===== config.mk =====
export PLATFORM = asap7
export DESIGN_NAME = decode_stage
export DESIGN_NICKNAME = d
export VERILOG_FILES = /design/src/rtl/decode_stage.sv
export SDC_FILE = /design/constraint.sdc
export NUM_CORES = 2
export LEC_CHECK = 0
export BUFFER_PORTS_ARGS = -buffer_cell BUFx2_ASAP7_75t_R
export CAP_MARGIN = 0
export CORE_MARGIN = 1.5
export CORE_UTILIZATION = 60
export CORNER = TC
export CTS_BUF_LIST = BUFx2_ASAP7_75t_R BUFx4_ASAP7_75t_R BUFx8_ASAP7_75t_R
export DETAILED_ROUTE_END_ITERATION = 12
export GPL_ROUTABILITY_DRIVEN = 0
export PLACE_DENSITY = 0.76
export SLEW_MARGIN = 40
export SYNTH_ARGS = -nofsm -noshare
export SYNTH_HDL_FRONTEND = slang
export SYNTH_SLANG_ARGS = --single-unit

===== constraint.sdc =====
# times in ps, capacitances in fF
create_clock -name clk -period 5620 [get_ports clk]
set_clock_uncertainty 20 [all_clocks]
set_input_delay 843 -clock clk [delete_from_list [all_inputs] [get_ports clk]]
set_output_delay 843 -clock clk [all_outputs]
set_load 0.5 [all_outputs]

===== src/rtl/decode_stage.sv =====
// RV32I decode stage: decodes OP / OP-IMM from IF/ID, reads the 32-entry register file
// with write-through bypass, and keeps a sticky illegal-instruction flag.
module decode_stage #(
    parameter int XLEN = 32,
    parameter int NREG = 32
) (
    input  logic            clk,
    input  logic            rst,
    input  logic [31:0]     instr_i,
    input  logic            instr_valid_i,
    input  logic            wb_we_i,
    input  logic [4:0]      wb_rd_i,
    input  logic [XLEN-1:0] wb_data_i,
    output logic            Regwritte_ctrl,
    output logic [XLEN-1:0] Data1_reg,
    output logic [XLEN-1:0] Data2_reg,
    output logic [4:0]      Rd_IF_ID,
    output logic [3:0]      ALuctrl,
    output logic            illegal_o
);

    localparam logic [6:0] OPC_OP    = 7'b0110011;
    localparam logic [6:0] OPC_OPIMM = 7'b0010011;
    localparam logic [6:0] F7_ZERO   = 7'b0000000;
    localparam logic [6:0] F7_ALT    = 7'b0100000;

    localparam logic [3:0] ALU_ADD  = 4'd0;
    localparam logic [3:0] ALU_SUB  = 4'd1;
    localparam logic [3:0] ALU_SLL  = 4'd2;
    localparam logic [3:0] ALU_SLT  = 4'd3;
    localparam logic [3:0] ALU_SLTU = 4'd4;
    localparam logic [3:0] ALU_XOR  = 4'd5;
    localparam logic [3:0] ALU_SRL  = 4'd6;
    localparam logic [3:0] ALU_SRA  = 4'd7;
    localparam logic [3:0] ALU_OR   = 4'd8;
    localparam logic [3:0] ALU_AND  = 4'd9;

    logic [6:0]      opcode_s;
    logic [4:0]      rd_s;
    logic [2:0]      funct3_s;
    logic [4:0]      rs1_s;
    logic [4:0]      rs2_s;
    logic [6:0]      funct7_s;
    logic [XLEN-1:0] imm_s;
    logic            is_op_s;
    logic            is_opimm_s;
    logic            f7_ok_s;
    logic [3:0]      alu_s;
    logic            legal_s;
    logic            wb_wr_s;
    logic [XLEN-1:0] rs1_val_s;
    logic [XLEN-1:0] rs2_val_s;
    logic            illegal_d;
    logic            illegal_q;
    logic [XLEN-1:0] regs_q [1:NREG-1];

    assign opcode_s   = instr_i[6:0];
    assign rd_s       = instr_i[11:7];
    assign funct3_s   = instr_i[14:12];
    assign rs1_s      = instr_i[19:15];
    assign rs2_s      = instr_i[24:20];
    assign funct7_s   = instr_i[31:25];
    assign imm_s      = {{(XLEN-12){instr_i[31]}}, instr_i[31:20]};
    assign is_op_s    = (opcode_s == OPC_OP);
    assign is_opimm_s = (opcode_s == OPC_OPIMM);

    // A writeback coinciding with reset is dropped, both for storage and for the bypass.
    assign wb_wr_s = wb_we_i & (wb_rd_i != 5'd0) & ~rst;

    // ALU operation select and funct7 legality for OP / OP-IMM.
    always_comb begin
        alu_s   = ALU_ADD;
        f7_ok_s = 1'b0;
        case (funct3_s)
            3'b000: begin
                if (is_op_s && (funct7_s == F7_ALT)) begin
                    alu_s   = ALU_SUB;
                    f7_ok_s = 1'b1;
                end else begin
                    alu_s   = ALU_ADD;
                    f7_ok_s = is_opimm_s | (funct7_s == F7_ZERO);
                end
            end
            3'b001: begin
                alu_s   = ALU_SLL;
                f7_ok_s = (funct7_s == F7_ZERO);
            end
            3'b010: begin
                alu_s   = ALU_SLT;
                f7_ok_s = is_opimm_s | (funct7_s == F7_ZERO);
            end
            3'b011: begin
                alu_s   = ALU_SLTU;
                f7_ok_s = is_opimm_s | (funct7_s == F7_ZERO);
            end
            3'b100: begin
                alu_s   = ALU_XOR;
                f7_ok_s = is_opimm_s | (funct7_s == F7_ZERO);
            end
            3'b101: begin
                if (funct7_s == F7_ZERO) begin
                    alu_s   = ALU_SRL;
                    f7_ok_s = 1'b1;
                end else if (funct7_s == F7_ALT) begin
                    alu_s   = ALU_SRA;
                    f7_ok_s = 1'b1;
                end else begin
                    alu_s   = ALU_SRL;
                    f7_ok_s = 1'b0;
                end
            end
            3'b110: begin
                alu_s   = ALU_OR;
                f7_ok_s = is_opimm_s | (funct7_s == F7_ZERO);
            end
            3'b111: begin
                alu_s   = ALU_AND;
                f7_ok_s = is_opimm_s | (funct7_s == F7_ZERO);
            end
            default: begin
                alu_s   = ALU_ADD;
                f7_ok_s = 1'b0;
            end
        endcase
    end

    assign legal_s   = instr_valid_i & (is_op_s | is_opimm_s) & f7_ok_s;
    assign illegal_d = illegal_q | (instr_valid_i & ~legal_s);

    // Read port A with x0 forced to zero and same-cycle writeback forwarding.
    always_comb begin
        rs1_val_s = '0;
        if (rs1_s == 5'd0) begin
            rs1_val_s = '0;
        end else if (wb_wr_s && (wb_rd_i == rs1_s)) begin
            rs1_val_s = wb_data_i;
        end else begin
            rs1_val_s = regs_q[rs1_s];
        end
    end

    // Read port B, same rules as port A.
    always_comb begin
        rs2_val_s = '0;
        if (rs2_s == 5'd0) begin
            rs2_val_s = '0;
        end else if (wb_wr_s && (wb_rd_i == rs2_s)) begin
            rs2_val_s = wb_data_i;
        end else begin
            rs2_val_s = regs_q[rs2_s];
        end
    end

    // ID/EX control and operands; anything not legal becomes an all-zero bubble.
    always_comb begin
        Regwritte_ctrl = 1'b0;
        Data1_reg      = '0;
        Data2_reg      = '0;
        Rd_IF_ID       = 5'd0;
        ALuctrl        = ALU_ADD;
        if (legal_s) begin
            Regwritte_ctrl = (rd_s != 5'd0);
            Data1_reg      = rs1_val_s;
            Data2_reg      = is_op_s ? rs2_val_s : imm_s;
            Rd_IF_ID       = rd_s;
            ALuctrl        = alu_s;
        end else begin
            Regwritte_ctrl = 1'b0;
            Data1_reg      = '0;
            Data2_reg      = '0;
            Rd_IF_ID       = 5'd0;
            ALuctrl        = ALU_ADD;
        end
    end

    // Register file write port.
    always_ff @(posedge clk or posedge rst) begin
        if (rst) begin
            for (int i = 1; i < NREG; i++) begin
                regs_q[i] <= '0;
            end
        end else if (wb_wr_s) begin
            regs_q[wb_rd_i] <= wb_data_i;
        end
    end

    // Sticky illegal-instruction flag.
    always_ff @(posedge clk or posedge rst) begin
        if (rst) begin
            illegal_q <= 1'b0;
        end else begin
            illegal_q <= illegal_d;
        end
    end

    assign illegal_o = illegal_q;

endmodule


==> results <==
- The final non-filler cell area is 1040 um^2.
- For this run, the number of Yosys warnings is 1.
- The setup check on the worst reg-to-reg path leaves a slack of 5457 ps.
- In this run the worst path has a maximum fanout of 61.
- Measured against its own limit, the worst slew margin works out to 7.34%.
- Once the floorplan was initialized, standard cells occupied 60.2% of the core.
- The global-route wire length before repair is 42.6 mm.
- Synthesis instantiated 36 different standard cells from the library.
- The detailed-route wire length is 30.1 mm.
- The number of buffers added by the clock tree synthesis step is 121.
- Setup total negative slack on the finished layout was measured at 0 ps.
- Tracing the worst setup path back leads to its startpoint at instr_i[15].
- Across all hold checks on the routed design, the worst slack comes to 48.4 ps.
- The length of the first detailed-routing pass in iterations is 5.
- The remaining antenna violation count after routing is 0.
- The share of synthesized flip-flops with an asynchronous set or reset is 100%.
- The endpoint of the worst setup timing path is Data1_reg[29].
- The endpoint type of the worst setup path is an output pin.
- The cell type contributing the most total cell area after synthesis is DFFASRHQNx1_ASAP7_75t_R.
- The number of antenna diodes is 0.
- The setup-violating endpoint count in the final report is 0.
- The signal on the critical path passes through BUFx8, BUFx6f, BUFx3, BUFx16f, BUFx16f, BUFx10, BUFx24, BUFx6f, BUFx24, BUFx24, OA211x2, OR3x1, OA211x2, OA21x2, OR3x1, OA211x2, BUFx2.
- In the routed design, unresolved DRC markers number 0.
- The number of max-slew violations in the final report is 0.
- The highest achievable clock rate is 418 MHz.
- The post-synthesis instance area is 951 um^2.
- The post-route netlist has 34.7% of its cells at a drive strength greater than 1.
- The height of the chip is 42.8 um.
- Synthesis produced a netlist whose cell count is 7359.
- The via count of the first global-routing pass is 66300.
- The clock-pin slew of the registers on the worst-case setup and hold paths is 15 ps.
- The number of gates resized after CTS is 0.
- At the end of the flow the core is filled with cells to 65.5%.
- The startpoint identified for the worst register-to-register timing path is regs_q[805]$_DFFE_PP0P_.
- The shortest period the worst path allows is 2391 ps.
- The mean cell area of the mapped netlist is 0.129 um^2.
- Data on the critical path is required at its endpoint by 4757 ps.
- In this run the static leakage power is 792 nW.
- The data arrival time at the worst-slack endpoint is 1528 ps.
- The H-tree depth is 3.
- The clock tree from TritonCTS is done.
- The most frequent cell after synthesis is NAND2x1_ASAP7_75t_R.
- Dividing the detail-routed wire length by the instance count gives 3.53 um.
- The transition time at the pin with the least slew margin is 297 ps.
- The part of the Yosys area used for sequential elements is 39.6%.
- The number of buffers between clock root and the deepest sink is 3.
- Compared with the post-synthesis result, the final layout area differs by 8.84%.
- For this block, the via count after detailed routing is 79800.
- The global route total overflow is 0.
- The final layout net count is 8146.
- The insertion delay to the later sink of the worst-skew pair is 106 ps.
- The max capacitance violation total is 0.
- The die outline area is 1830 um^2.
- In this run the power density over the cells is 604 nW/um^2.
- In this run the tool buffered the top-level ports with 147 buffer cells.
- After floorplanning, the core was divided into 147 placement rows.
- The type of the tightest min-delay check is reg -> reg.
- In this run, synthesis produced a sequential element count of 993.
- The largest single stage delay on the critical path is 52 ps.
- By area the synthesized netlist is led by DFFASRHQNx1_ASAP7_75t_R (40%), NAND2x1_ASAP7_75t_R (13%), OA21x2_ASAP7_75t_R (12%), OA211x2_ASAP7_75t_R (12%), AO21x1_ASAP7_75t_R (6.5%).
- The detailed-route vias per instance is 9.34.
- The total setup buffers inserted after CTS is 0.
- The run finished with clean final reports.
- The minimum setup slack in the final design is 3229 ps.
- For this design the top-level I/O count stands at 148.
- Summing all placed instances gives a cell area of 988 um^2.
- The pin count of the biggest net entering global routing is 122.
- Setup repair after global routing left no endpoint under its margin.
- After synthesis, the most frequently instantiated cells are NAND2x1_ASAP7_75t_R (1371), OA21x2_ASAP7_75t_R (1129), DFFASRHQNx1_ASAP7_75t_R (993).
- Across every metal layer, demand over resource in global routing totals 18.9%.
- The share of the cycle needed by the critical path after routing is 42.5%.
- The detailed router finished its first iteration with 2808 violations.
- The share of synthesized area in the top cell type comes to 39.6%.
- The most used flip-flop cell after synthesis is DFFASRHQNx1_ASAP7_75t_R.
- The critical path startpoint category is a primary input.
- The terminus of the critical flop-to-flop path is regs_q[805]$_DFFE_PP0P_.
- The total clock sinks is 993.
- The clock root buffer is BUFx8_ASAP7_75t_R.
- The length in cells of the worst reg-to-reg path is 3.
- The highest ir drop seen on vdd is 0.247 mV.
- The horizontal die dimension is 42.8 um.
- The total area inside the core boundary comes to 1580 um^2.
- The critical path class is in -> out.
- Prior to clock tree synthesis, the placed netlist has a worst setup slack of 3231 ps.
- Hold repair after CTS inserted 0 buffers.
- The post-detailed-placement half-perimeter wirelength is 17.5 mm.
- The number of hold-slack violations in the final timing report was 0.
- The slowest stage of the critical path is the BUFx24_ASAP7_75t_R cell.
where the power goes:
| group | leakage (nW) | switching [W] | internal [W] |
|---|---|---|---|
| Combinational | 571 | 0.0000890 | 0.000105 |
| Clock | 40.6 | 0.0000805 | 0.0000988 |
| Sequential | 181 | 0.0000260 | 0.000225 |
sequential cells by signal (all words and copies together), names as in the netlist:
name,count
regs_q,992
illegal_o,1
per-stage QoR:
| step | std cells | total power [W] |
|---|---|---|
| 5_1_grt | 8536 | 0.000639 |
| 4_1_cts | 8487 | 0.000617 |
| 3_3_place_gp | 8193 | 0.000438 |
| 3_5_place_dp | 8269 | 0.000443 |
| 6_report | 8536 | 0.000626 |
| 2_1_floorplan | 8351 | 0.000432 |
cell type report:
type | count | area, um^2
Fill cell | 8389 | 544
Multi-Input combinational cell | 4965 | 487
Sequential cell | 993 | 376
Timing Repair Buffer | 398 | 59.3
Tie cell | 993 | 43.4
Clock buffer | 190 | 29.4
Inverter | 601 | 26.6
Tap cell | 368 | 10.7
Clock inverter | 28 | 1.82
placed cells by master (no fill, tap or decap), types with 24 or more instances in the layout:
| master | instances |
|---|---|
| AO221x1_ASAP7_75t_R | 53 |
| AO33x2_ASAP7_75t_R | 27 |
| NOR2x1_ASAP7_75t_R | 82 |
| NAND2x1_ASAP7_75t_R | 1371 |
| BUFx3_ASAP7_75t_R | 94 |
| OA21x2_ASAP7_75t_R | 1129 |
| OA211x2_ASAP7_75t_R | 942 |
| INVx1_ASAP7_75t_R | 590 |
| TIEHIx1_ASAP7_75t_R | 993 |
| AND2x2_ASAP7_75t_R | 36 |
| BUFx16f_ASAP7_75t_R | 47 |
| OR2x2_ASAP7_75t_R | 31 |
| AO21x1_ASAP7_75t_R | 704 |
| BUFx24_ASAP7_75t_R | 24 |
| BUFx6f_ASAP7_75t_R | 33 |
| AND3x1_ASAP7_75t_R | 104 |
| BUFx8_ASAP7_75t_R | 156 |
| BUFx2_ASAP7_75t_R | 180 |
| DFFASRHQNx1_ASAP7_75t_R | 993 |
| OR3x1_ASAP7_75t_R | 385 |
metal layers:
layer / routed length, um / global-route usage, % / share of wire (%) / up-vias
M1: - / - / - / 25900
M2: 8170 / 42.3 / 27 / 43400
M3: 14700 / 39.1 / 49 / 9518
M4: 6190 / 6.90 / 21 / 890
M5: 1020 / 4.02 / 3.4 / 29
M6: 36 / 0.0768 / 0.12 / 6
M7: 17 / 0.0929 / 0.056 / -
cell families after synthesis:
kind of cell | share of synthesized area [%]
compound gates | 32.2
buf+inv | 9.16
xor+xnor | 0.169
other cells | 0.00460
simple gates | 18.9
flops | 39.6
worst min-delay path by stage:
stage                                  startpoint                 endpoint  slack (ps)  cells after the start
after global routing      regs_q[933]$_DFFE_PP0P_  regs_q[933]$_DFFE_PP0P_          52                      2
final                         illegal_o$_DFF_PP0_      illegal_o$_DFF_PP0_          48                      2
after CTS                     illegal_o$_DFF_PP0_      illegal_o$_DFF_PP0_          48                      2
after global placement        illegal_o$_DFF_PP0_      illegal_o$_DFF_PP0_          48                      2
after detailed placement      illegal_o$_DFF_PP0_      illegal_o$_DFF_PP0_          48                      2
after floorplan               illegal_o$_DFF_PP0_      illegal_o$_DFF_PP0_          46                      2
critical path: cells and delay by family:
family                 cells  cell delay [ps]
buffers and inverters     11              387
AOI/OAI and AO/OA          4              144
and+or+nand+nor            2               68
No activity file was read; power rests on OpenSTA's default activity.
